$ cat config.mk
export PLATFORM = ihp-sg13g2
export DESIGN_NAME = controlador_interrupcao_flat
export DESIGN_NICKNAME = d
export VERILOG_FILES = /design/src/rtl/controlador_interrupcao_if.sv /design/src/rtl/controlador_interrupcao.sv /design/src/flat_wrapper.sv
export SDC_FILE = /design/constraint.sdc
export NUM_CORES = 1
export LEC_CHECK = 0
export BUFFER_PORTS_ARGS = -buffer_cell sg13g2_buf_2
export CORE_ASPECT_RATIO = 0.6
export CORE_MARGIN = 20
export CORE_UTILIZATION = 45
export DETAILED_ROUTE_END_ITERATION = 8
export PLACE_DENSITY = 0.76
export SLEW_MARGIN = 10
export SYNTH_ARGS = -nofsm -noshare
export SYNTH_HDL_FRONTEND = slang
export SYNTH_SLANG_ARGS = --single-unit
$ cat constraint.sdc
create_clock -name clk -period 1.8 [get_ports clk]
set_clock_uncertainty 0.15 [all_clocks]
set_input_delay 0.27 -clock clk [delete_from_list [all_inputs] [get_ports clk]]
set_output_delay 0.27 -clock clk [all_outputs]
set_load 0.1 [all_outputs]
$ cat src/rtl/controlador_interrupcao_if.sv
// rtl/controlador_interrupcao_if.sv - control-unit/PC-path bus of the interrupt controller
// master = control unit and PC path, slave = controller.
interface controlador_interrupcao_if #(
  parameter int NUM_SOURCES = 4,
  parameter int PC_WIDTH    = 11,
  parameter int TIME_WIDTH  = 16
);
  logic                   halt;
  logic                   set_clock;
  logic [TIME_WIDTH-1:0]  int_time;
  logic [NUM_SOURCES-1:0] irq_ext;
  logic [NUM_SOURCES-1:0] mask;
  logic [PC_WIDTH-1:0]    pc;
  logic                   get_interruption;
  logic                   reti;
  logic                   int_taken;
  logic [PC_WIDTH-1:0]    saved_pc;
  logic [PC_WIDTH-1:0]    pc_next;
  logic [31:0]            cause;
  logic                   in_service;
  logic [TIME_WIDTH-1:0]  timer_count;

  modport master (
    output halt, set_clock, int_time, irq_ext, mask, pc, get_interruption, reti,
    input  int_taken, saved_pc, pc_next, cause, in_service, timer_count
  );

  modport slave (
    input  halt, set_clock, int_time, irq_ext, mask, pc, get_interruption, reti,
    output int_taken, saved_pc, pc_next, cause, in_service, timer_count
  );
endinterface

$ cat src/rtl/controlador_interrupcao.sv
// rtl/controlador_interrupcao.sv - fixed-priority halt/timer/external interrupt controller
// Halt > quantum timer > external lines (lowest index first); one handler at a time until reti.
module controlador_interrupcao #(
  parameter int                  NUM_SOURCES = 4,
  parameter int                  PC_WIDTH    = 11,
  parameter int                  TIME_WIDTH  = 16,
  parameter bit                  AUTO_RELOAD = 1'b1,
  parameter logic [PC_WIDTH-1:0] VECTOR      = '0
) (
  input logic                   clk,
  input logic                   rst_n,
  controlador_interrupcao_if.slave bus
);

  logic [NUM_SOURCES-1:0] irq_prev;
  logic [NUM_SOURCES-1:0] ext_pending;
  logic [NUM_SOURCES-1:0] ext_rise;
  logic [NUM_SOURCES-1:0] ext_req;
  logic [NUM_SOURCES-1:0] ext_win;
  logic [31:0]            ext_code;
  logic [TIME_WIDTH-1:0]  reload;
  logic [TIME_WIDTH-1:0]  timer_count_q;
  logic                   run;
  logic                   timer_pending;
  logic                   int_taken_q;
  logic [PC_WIDTH-1:0]    saved_pc_q;
  logic [31:0]            cause_q;
  logic                   in_service_q;
  logic                   accept;
  logic                   take_timer;
  logic                   take_ext;
  logic                   timer_expire;

  assign ext_rise = bus.irq_ext & ~irq_prev;
  assign ext_req  = ext_pending & bus.mask;

  // Walk from the top so the lowest enabled index is the one left standing.
  always_comb begin
    ext_win  = '0;
    ext_code = 32'd0;
    for (int i = NUM_SOURCES - 1; i >= 0; i--) begin
      if (ext_req[i]) begin
        ext_win    = '0;
        ext_win[i] = 1'b1;
        ext_code   = 32'd3 + 32'(i);
      end
    end
  end

  assign accept       = !in_service_q && (timer_pending || (|ext_req));
  assign take_timer   = accept && timer_pending;
  assign take_ext     = accept && !timer_pending;
  assign timer_expire = run && !in_service_q && !bus.set_clock
                        && (timer_count_q == TIME_WIDTH'(1));

  always_ff @(posedge clk or negedge rst_n) begin
    if (!rst_n) begin
      irq_prev      <= '0;
      ext_pending   <= '0;
      reload        <= '0;
      timer_count_q <= '0;
      run           <= 1'b0;
      timer_pending <= 1'b0;
      int_taken_q   <= 1'b0;
      saved_pc_q    <= '0;
      cause_q       <= 32'd0;
      in_service_q  <= 1'b0;
    end else begin
      irq_prev    <= bus.irq_ext;
      int_taken_q <= 1'b0;
      if (bus.halt) begin
        int_taken_q   <= 1'b1;
        cause_q       <= 32'd2;
        in_service_q  <= 1'b1;
        ext_pending   <= '0;
        timer_pending <= 1'b0;
        run           <= 1'b0;
        timer_count_q <= '0;
      end else begin
        ext_pending   <= (ext_pending & ~(ext_win & {NUM_SOURCES{take_ext}})) | ext_rise;
        timer_pending <= (timer_pending & ~take_timer) | timer_expire;

        if (bus.set_clock) begin
          reload        <= bus.int_time;
          timer_count_q <= bus.int_time;
          run           <= |bus.int_time;
        end else if (run && !in_service_q) begin
          // A running count of zero only exists for one cycle after expiry in reload mode.
          if (timer_count_q == '0) begin
            timer_count_q <= reload;
          end else begin
            timer_count_q <= timer_count_q - TIME_WIDTH'(1);
            if (timer_expire && !AUTO_RELOAD) run <= 1'b0;
          end
        end

        if (bus.get_interruption) cause_q <= 32'd0;
        if (bus.reti) in_service_q <= 1'b0;

        if (accept) begin
          int_taken_q  <= 1'b1;
          saved_pc_q   <= bus.pc;
          cause_q      <= take_timer ? 32'd1 : ext_code;
          in_service_q <= 1'b1;
        end
      end
    end
  end

  assign bus.int_taken   = int_taken_q;
  assign bus.saved_pc    = saved_pc_q;
  assign bus.cause       = cause_q;
  assign bus.in_service  = in_service_q;
  assign bus.timer_count = timer_count_q;
  assign bus.pc_next     = int_taken_q ? VECTOR : bus.pc;

endmodule

$ cat src/flat_wrapper.sv
// flat-port wrapper written by rule: the top's interface ports become plain ports
module controlador_interrupcao_flat 
#(
  parameter int                  NUM_SOURCES = 4,
  parameter int                  PC_WIDTH    = 11,
  parameter int                  TIME_WIDTH  = 16,
  parameter bit                  AUTO_RELOAD = 1'b1,
  parameter logic [PC_WIDTH-1:0] VECTOR      = '0
)
  (clk, rst_n, bus_halt, bus_set_clock, bus_int_time, bus_irq_ext, bus_mask, bus_pc, bus_get_interruption, bus_reti, bus_int_taken, bus_saved_pc, bus_pc_next, bus_cause, bus_in_service, bus_timer_count);
  controlador_interrupcao_if #(.NUM_SOURCES(NUM_SOURCES), .PC_WIDTH(PC_WIDTH), .TIME_WIDTH(TIME_WIDTH)) bus_i ();
  input logic clk;
  input logic rst_n;
  input wire logic [$bits(bus_i.halt)-1:0] bus_halt;
  input wire logic [$bits(bus_i.set_clock)-1:0] bus_set_clock;
  input wire logic [$bits(bus_i.int_time)-1:0] bus_int_time;
  input wire logic [$bits(bus_i.irq_ext)-1:0] bus_irq_ext;
  input wire logic [$bits(bus_i.mask)-1:0] bus_mask;
  input wire logic [$bits(bus_i.pc)-1:0] bus_pc;
  input wire logic [$bits(bus_i.get_interruption)-1:0] bus_get_interruption;
  input wire logic [$bits(bus_i.reti)-1:0] bus_reti;
  output wire logic [$bits(bus_i.int_taken)-1:0] bus_int_taken;
  output wire logic [$bits(bus_i.saved_pc)-1:0] bus_saved_pc;
  output wire logic [$bits(bus_i.pc_next)-1:0] bus_pc_next;
  output wire logic [$bits(bus_i.cause)-1:0] bus_cause;
  output wire logic [$bits(bus_i.in_service)-1:0] bus_in_service;
  output wire logic [$bits(bus_i.timer_count)-1:0] bus_timer_count;
  assign bus_i.halt = bus_halt;
  assign bus_i.set_clock = bus_set_clock;
  assign bus_i.int_time = bus_int_time;
  assign bus_i.irq_ext = bus_irq_ext;
  assign bus_i.mask = bus_mask;
  assign bus_i.pc = bus_pc;
  assign bus_i.get_interruption = bus_get_interruption;
  assign bus_i.reti = bus_reti;
  assign bus_int_taken = bus_i.int_taken;
  assign bus_saved_pc = bus_i.saved_pc;
  assign bus_pc_next = bus_i.pc_next;
  assign bus_cause = bus_i.cause;
  assign bus_in_service = bus_i.in_service;
  assign bus_timer_count = bus_i.timer_count;
  controlador_interrupcao #(.NUM_SOURCES(NUM_SOURCES), .PC_WIDTH(PC_WIDTH), .TIME_WIDTH(TIME_WIDTH), .AUTO_RELOAD(AUTO_RELOAD), .VECTOR(VECTOR)) u_core (.clk(clk), .rst_n(rst_n), .bus(bus_i));
endmodule
==> results of run 1 <==
## sequential cells by signal, indices dropped and copies added (netlist names)
name	cells
u_core.bus.cause	3
u_core.bus.in_service	1
u_core.bus.int_taken	1
u_core.bus.saved_pc	11
u_core.bus.timer_count	16
u_core.ext_pending	4
u_core.irq_prev	4
u_core.reload	16
u_core.run	1
u_core.timer_pending	1
## per-layer routing
layer / GRT usage (%) / vias up / wire length, µm
Metal5: 0 / - / 14
Metal4: 0 / 2 / 238
Metal1: - / 1273 / -
Metal3: 13.3 / 52 / 6000
Metal2: 15.8 / 1125 / 5560
## cells in the final DEF, fill, tap and decap left out
| cell | n |
|---|---|
| nand3_1 | 2 |
| a21oi_1 | 8 |
| mux2_1 | 27 |
| dfrbpq_1 | 58 |
| a22oi_1 | 20 |
| a21o_1 | 2 |
| nor4_1 | 9 |
| and2_1 | 9 |
| buf_1 | 15 |
| buf_16 | 16 |
| nand4_1 | 2 |
| nor3_2 | 2 |
| a221oi_1 | 1 |
| or3_1 | 1 |
| nor2b_2 | 1 |
| inv_1 | 17 |
| buf_8 | 2 |
| or4_1 | 5 |
| buf_2 | 89 |
| nor3_1 | 10 |
| nand2_1 | 10 |
| buf_4 | 1 |
| o21ai_1 | 27 |
| dlygate4sd3_1 | 6 |
| xnor2_1 | 7 |
| tielo | 29 |
| nand2b_1 | 3 |
| nor2_1 | 21 |
| nor2b_1 | 19 |
## worst max-delay path, delay by kind of cell
family / cells / cell delay, ns
AOI/OAI and AO/OA: 2 / 0.19
buffers and inverters: 3 / 0.68
and+or+nand+nor: 2 / 0.42
## power by group
group	switching (mW)	total (mW)	internal, mW
combinational	0.784	1.03	0.244
clock	0.481	1.82	1.34
sequential	0.0774	2.04	1.97
total	1.34	4.89	3.55
## worst paths after layout
path | depth (start not counted) | endpoint | start | slack, ns
hold reg to reg | 2 | u_core.run | u_core.run | 0.15
setup / recovery | 7 | u_core.bus.timer_count[7] | bus_halt | 0.23
max in group asynchronous | 3 | u_core.bus.cause[1] | rst_n | 0.93
hold / removal | 2 | u_core.bus.saved_pc[5] | bus_pc[5] | 0.03
min in group asynchronous | 1 | u_core.bus.timer_count[3] | rst_n | 0.07
setup reg to reg | 6 | u_core.bus.timer_count[7] | u_core.bus.timer_count[6] | 0.28
## logic make-up after synthesis
group           share of synthesized area [%]
compound gates                           10.9
xor+xnor                                 1.93
buf+inv                                  7.27
flops                                    54.0
mux                                      9.31
other cells                             0.138
simple gates                             16.4
## metrics by stage
stage	utilization, %	cell area, µm²	std cells	setup slack, ns
2_1_floorplan	-	5470	324	0.148
3_3_place_gp	55.2	6100	390	0.222
3_5_place_dp	55.2	6100	390	0.174
4_1_cts	63.2	6980	419	0.220
5_1_grt	63.2	6980	419	0.130
6_report	63.2	6980	419	0.228
## timing repair
item | in CTS | in global routing
hold buffers | 6 | 0
hold endpoints to repair | 6 | 0
resized for setup | 0 | 0
setup buffers | 0 | 0
## final cells by class
cell class	instances	area [µm²]	share of cell area, %
sequential	58	2840	40.7
multi-input combinational	186	2030	29.1
timing repair buffer	112	1050	15.1
clock inverter	6	32.7	0.468
tie	29	210	3.02
inverter	11	59.9	0.858
clock buffer	17	749	10.7
==> impl_results.md, run 1 <==
* Tmin final at 1.57 ns
* Crit path launch type: input pin
* Setup TNS at 0 ns
* Most numerous cell in the Yosys netlist: dfrbpq_1
* Mapped Cells at 296
* Post-synth top area cell: dfrbpq_1
* Main flop type after synthesis: dfrbpq_1
* Clock latency on the worst-skew pair at 0.29 ns
* Initial drt markers at ~90
* Global placement routability congestion at roughly 0.53
* LEAKAGE at between 300 and 400 nW
* Largest net degree at the start of global routing at 17
* Clock Path Buffers at 2
* Overall power at 4.89 mW
* Pins over their fanout limit at 1
* Syn avg cell area at about 18 µm²
* 1st-pass router iterations at 4
* Die Footprint at 0.0222 mm²
* CTS sink count at 58
* Distinct cells, synth at 27
* CP most frequent cell: o21ai_1
* CP max stage delay at 0.36 ns
* Tap cells at 0
* Std cell rows at 21
* Num CTS Buffers at 17
* Fillcell total at 545
* Nets at 456
* Drt total wl at 11800 µm
* Global-route wire length before repair at 18000 µm
* CP Capture Type: register
* CTS tree: done
* Slew margin rel. at 88.0%
* Die width at 180 µm
* Worst Path Arrival at 1.57 ns
* Pwr dens at 701 mW/mm²
* Cell Area, Synth at 0.00526 mm²
* Synth top area share at 54.0%
* ANT nets after route at 0
* Via count at 2452
* Sequential fraction of the synthesis area at between 50% and 60%
* Status: finished, violations left
* CP Data Required Time at 1.80 ns
* Max H-tree Level at 4
* Top area cells in the synthesized netlist: dfrbpq_1, mux2_1, buf_1
* Max Freq at 636 MHz
* Grt total ovfl at 0
* CP max FO at 7
* Vias per inst at 5.85
* CTS root buf: buf_8
* Maxcap violations at 0
* Crit-path cells: dlygate4sd3_1 > buf_2 > nor2_1 > and2_1 > buf_1 > o21ai_1 > o21ai_1
* DP HPWL at 9490 µm
* Initial Utilization at 47.6%
* Final hold vios at 0
* Area grow syn2layout at 32.6%
* Boundary pin count at 113
* Worst min-delay path class: input pin to register
* Critical path's slowest cell: dlygate4sd3_1
* Antenna violations before repair at 0
* Fin crit share at 87.3%
* VDD IR max at roughly 4200 µV
* Post-route DRC at 0
* Synth warnings at 1
* Hold WS at 0.0264 ns
* Antenna diodes at 0
* RSZ-0062 raised after global routing: no
* Commonest cells post-synth: dfrbpq_1, buf_1, mux2_1, o21ai_1, nor2_1
* CP Class: input pin to register
* Die height at 124 µm
* FF+latch count, synth at 58
* Slew Limit Fails at 0
* Core Region at between 0.01 and 0.015 mm²
* Violated checks: fanout limit
* Setup violations, final at 0
* Vias in the first global route at 2656
* Gr usage total at 7.23%
* CTS clk-pin slew, worst paths at 0.03 ns
* Fraction of layout instances using a drive strength above 1 at 26.5%
* Worst Tran Pin Value at 0.300 ns
* Routed length per placed instance at 28.2 µm
* Port bufs at 83
Power figures use the tool's default switching activity.
==> run 2: changes to the inputs <==
- RECOVER_POWER: not set -> 50
==> impl_results.md, run 2 (synthesized netlist as in run 1, its figures left out) <==
* Antenna violations before repair at 0 (unchanged)
* Initial Utilization at 47.6% (unchanged)
* Setup violations, final at 0 (unchanged)
* CP Capture Type: register
* # resized after CTS at 0 (unchanged)
* Crit-path cells: dlygate4sd3_1 > buf_1 > nor2_1 > and2_1 > buf_1 > o21ai_1 > o21ai_1
* Via count at 2443 (-0.37%)
* Setup TNS at 0 ns (unchanged)
* Routed length per placed instance at 28.1 µm (-0.40%)
* Final hold vios at 0 (unchanged)
* CP max FO at 7 (unchanged)
* Fraction of layout instances using a drive strength above 1 at 21.2% (-5.3 points)
* Port bufs at 83 (unchanged)
* Violated checks: fanout limit
* Std cell rows at 21 (unchanged)
* CP max stage delay at 0.36 ns (about the same)
* Global-route wire length before repair at 18000 µm (unchanged)
* Area grow syn2layout at 31.8%
* Largest net degree at the start of global routing at 17 (unchanged)
* Maxcap violations at 0 (unchanged)
* Fin area at 0.00694 mm² (-0.57%)
* Clock latency on the worst-skew pair at 0.29 ns (about the same)
* Critical path's slowest cell: dlygate4sd3_1
* Vias in the first global route at 2656 (unchanged)
* Slew Limit Fails at 0 (unchanged)
* Vias per inst at 5.83 (-0.37%)
* Core Region at 0.0110 mm² (unchanged)
* Nets at 456 (unchanged)
* Fin crit share at 89.3% (+2.0 points)
* Worst Tran Pin Value at 0.448 ns (+0.148 ns)
* CP Data Required Time at 1.79 ns (about the same)
* CTS tree: done
* Antenna diodes at 0 (unchanged)
* RSZ-0062 raised after global routing: no
* Die height at 124 µm (unchanged)
* Pwr dens at 701 mW/mm² (about the same)
* Worst Path Arrival at 1.60 ns (+0.03 ns)
* Boundary pin count at 113 (unchanged)
* Post-route DRC at 0 (unchanged)
* Max H-tree Level at 4 (unchanged)
* CTS root buf: buf_8
* Status: finished, violations left
* Drt total wl at 11800 µm (-0.40%)
* Num CTS Buffers at 17 (unchanged)
* DP HPWL at 9490 µm (unchanged)
* Tap cells at 0 (unchanged)
* Grt total ovfl at 0 (unchanged)
* CTS clk-pin slew, worst paths at 0.03 ns (about the same)
* ANT nets after route at 0 (unchanged)
* Initial drt markers at 94 (+3.3%)
* Pins over their fanout limit at 1 (unchanged)
* Commonest non-fill, non-tap cell in the layout: buf_2
* Max Freq at 622 MHz (-2.3%)
* Die width at 180 µm (unchanged)
* Worst min-delay path class: input pin to register
* Global placement routability congestion at 0.527 (unchanged)
* Slew margin rel. at 82.1% (-5.9 points)
* Tmin final at 1.61 ns (+0.0365 ns)
* CTS sink count at 58 (unchanged)
* Clock Path Buffers at 2 (unchanged)
* 1st-pass router iterations at 4 (unchanged)
* Commonest cells after routing, fill and taps aside: buf_2, dfrbpq_1, buf_1
* VDD IR max at 6560 µV (+58%)
* LEAKAGE at 310 nW (-0.14%)
* Crit path launch type: input pin
* CP Class: input pin to register
* Gr usage total at 7.23% (unchanged)
* Die Footprint at 0.0222 mm² (unchanged)
* Area post-placement at 0.00610 mm² (unchanged)
-- run 2: power breakdown --
group | internal, mW | switching (mW)
clock network | 1.34 | 0.479
registers | 1.97 | 0.0764
logic | 0.224 | 0.784
total | 3.53 | 1.34
-- run 2: metrics by stage --
step | worst slack (ns) | std cells | hold slack [ns] | utilization (%) | power [mW]
after floorplan | 0.148 | 324 | 0.127 | - | 2.85
after global placement | 0.222 | 390 | 0.139 | 55.2 | 3.06
after detailed placement | 0.174 | 390 | 0.146 | 55.2 | 3.07
after CTS | 0.220 | 419 | 0.00865 | 63.2 | 4.91
after global routing | 0.0905 | 419 | 0.000350 | 62.8 | 5.01
final | 0.192 | 419 | 0.0278 | 62.8 | 4.87
-- run 2: layout make-up --
type / count / area (µm²)
Clock buffer: 17 / 749
Sequential cell: 58 / 2840
Inverter: 11 / 59.9
Timing Repair Buffer: 112 / 1010
Multi-Input combinational cell: 186 / 2030
Tie cell: 29 / 210
Clock inverter: 6 / 32.7
Fill cell: 557 / 4110
-- run 2: critical path, delay by kind of cell --
kind            cells  cell delay, ns
compound gates      2            0.20
simple gates        2            0.43
buf+inv             3            0.70
-- run 2: metal layers --
layer	vias up	track usage [%]	wire, µm
Metal5	-	0	0
Metal4	0	0	210
Metal3	43	13.3	6020
Metal2	1126	15.8	5540
Metal1	1274	-	-
-- run 2: worst paths after layout --
check | slack (ns) | from | depth (start not counted) | endpoint
max | 0.19 | bus_halt | 7 | u_core.bus.timer_count[7]
min | 0.03 | bus_pc[5] | 2 | u_core.bus.saved_pc[5]
max reg2reg | 0.27 | u_core.bus.timer_count[6] | 6 | u_core.bus.timer_count[7]
min reg2reg | 0.15 | u_core.run | 2 | u_core.run
max in group asynchronous | 0.81 | rst_n | 3 | u_core.bus.timer_count[9]
min in group asynchronous | 0.15 | rst_n | 1 | u_core.bus.timer_count[3]
-- run 2: what timing repair did --
action	4_1_cts	5_1_grt
setup endpoints to repair	0	0
hold buffers	6	0
hold endpoints to repair	6	0
setup buffers	0	0
==> run 3: changes to the inputs <==
- clock period: 1.8 -> 2 ns (I/O delays scaled with it)
==> impl_results.md, run 3 (synthesized netlist as in run 1, its figures left out) <==
* CTS root buf: buf_8
* Max H-tree Level at 4 (unchanged)
* Fillcell total at 566 (+1.6%)
* CTS sink count at 58 (unchanged)
* Pins over their fanout limit at 1 (unchanged)
* LEAKAGE at 309 nW (-0.54%)
* Fin crit share at 80.2%
* CP Class: register to register
* Antenna diodes at 0 (unchanged)
* Slew Limit Fails at 0 (unchanged)
* Maxcap violations at 0 (unchanged)
* Boundary pin count at 113 (unchanged)
* Final std cells w/o fill at 420 (+0.24%)
* CP max FO at 8 (+1)
* Die height at 124 µm (unchanged)
* ANT nets after route at 0 (unchanged)
* Core Region at 0.0110 mm² (unchanged)
* VDD IR max at 6480 µV (-1.3%)
* Initial drt markers at 89 (-5.3%)
* CP Capture Type: register
* Setup TNS at 0 ns (unchanged)
* DP HPWL at 9560 µm (+0.77%)
* Crit path launch type: register
* Metal4 usage at 0% (unchanged)
* Fraction of layout instances using a drive strength above 1 at 21.2% (-0.051 points)
* Slew margin rel. at 82.7% (+0.60 points)
* Metal2 Use GR at 16.3% (+0.44 points)
* # resized after CTS at 0 (unchanged)
* Worst Path Arrival at 1.62 ns (+0.02 ns)
* Commonest cells after routing, fill and taps aside: buf_2, dfrbpq_1, buf_1
* Status: finished, violations left
* Post-route DRC at 0 (unchanged)
* CP Data Required Time at 2.02 ns (+0.23 ns)
* Worst min-delay path class: input pin to register
* Vias in the first global route at 2644 (-0.45%)
* Tmin final at 1.60 ns
* Antenna violations before repair at 0 (unchanged)
* Area grow syn2layout at 31.4%
* Via count at 2479 (+1.5%)
* Clock latency on the worst-skew pair at 0.29 ns (about the same)
* Gr usage total at 7.28% (+0.053 points)
* Max Freq at between 600 and 700 MHz
* Std cell rows at 21 (unchanged)
* Num CTS Buffers at 17 (unchanged)
* Global-route wire length before repair at 17900 µm (-0.48%)
* Metal3 Usage GRT at 13.1% (-0.16 points)
* Port bufs at 83 (unchanged)
* Largest net degree at the start of global routing at 17 (unchanged)
* Final hold vios at 0 (unchanged)
* Placed Instances at 392 (+0.51%)
* Post-CTS Setup Inserts at 0 (unchanged)
* Global placement routability congestion at 0.527 (+0.11%)
* Tap cells at 0 (unchanged)
* Vias per inst at 5.90 (+1.2%)
* 1st-pass router iterations at 4 (unchanged)
* CTS tree: done
* RSZ-0062 raised after global routing: no
* Commonest non-fill, non-tap cell in the layout: buf_2
* Initial Utilization at 47.6% (unchanged)
* Clock Path Buffers at 2 (unchanged)
* Grt peak-use layer: Metal2
* Setup violations, final at 0 (unchanged)
* CTS clk-pin slew, worst paths at 0.03 ns (about the same)
* Violated checks: fanout limit
* Die width at 180 µm (unchanged)
* Drt total wl at 11900 µm (+0.78%)
* Pwr dens at 634 mW/mm² (-9.6%)
* Nets at 457 (+0.22%)
* Die Footprint at 0.0222 mm² (unchanged)
* Worst Tran Pin Value at 0.433 ns (-0.0151 ns)
* Grt total ovfl at 0 (unchanged)
* Routed length per placed instance at 28.2 µm (+0.54%)
==> run 3: cell count changes in the layout (fill, tap and decap cells not counted) <==
cell,before,now
buf_1,37,39
buf_2,67,69
buf_4,1,0
buf_8,2,1
dlygate4sd3_1,6,5
==> run 3: per-stage QoR <==
stage	setup slack [ns]	power [mW]	utilization [%]	hold WS, ns	area, µm²
3_5_place_dp	0.227	2.76	55.0	0.154	6080
3_3_place_gp	0.291	2.75	55.0	0.140	6080
6_report	0.397	4.39	62.6	0.0571	6920
4_1_cts	0.396	4.43	62.8	0.0356	6940
2_1_floorplan	0.318	2.57	-	0.127	5470
5_1_grt	0.247	4.51	62.6	0.0523	6920
==> run 3: final cells by class <==
| type | instances | area [µm²] | area share, % |
|---|---|---|---|
| clock buffer | 17 | 749 | 10.8 |
| tie | 29 | 210 | 3.04 |
| multi-input combinational | 186 | 2030 | 29.4 |
| timing repair buffer | 113 | 991 | 14.3 |
| inverter | 11 | 59.9 | 0.866 |
| clock inverter | 6 | 32.7 | 0.472 |
| sequential | 58 | 2840 | 41.1 |
==> run 3: worst paths after layout <==
kind / start / end / slack [ns] / depth (start not counted)
hold reg to reg: u_core.run / u_core.run / 0.16 / 2
max in group asynchronous: rst_n / u_core.bus.cause[0] / 1.05 / 3
min in group asynchronous: rst_n / u_core.bus.timer_count[7] / 0.13 / 1
setup reg to reg: u_core.bus.timer_count[6] / u_core.bus.timer_count[11] / 0.40 / 6
hold / removal: bus_int_time[12] / u_core.reload[12] / 0.06 / 3
setup / recovery: u_core.bus.timer_count[6] / u_core.bus.timer_count[11] / 0.40 / 6
==> run 3: what timing repair did <==
action	4_1_cts	5_1_grt
endpoints found under the setup margin	0	0
hold endpoints to repair	5	0
hold buffers	5	0
==> run 3: per-layer routing <==
| metal | wire length [µm] | vias up |
|---|---|---|
| Metal2 | 5730 | 1141 |
| Metal3 | 5890 | 64 |
| Metal1 | - | 1274 |
| Metal4 | 247 | 0 |
| Metal5 | 0 | - |
==> run 3: worst max-delay path: stages, from the launching register on <==
cell      delay (ns)
dfrbpq_1        0.22
or4_1           0.30
nor3_2          0.19
nand2_1         0.20
buf_1           0.21
o21ai_1         0.13
o21ai_1         0.08
==> run 3: power breakdown <==
group | internal [mW] | total (mW) | switching, mW
logic | 0.204 | 0.911 | 0.707
registers | 1.77 | 1.84 | 0.0668
clock network | 1.20 | 1.64 | 0.436
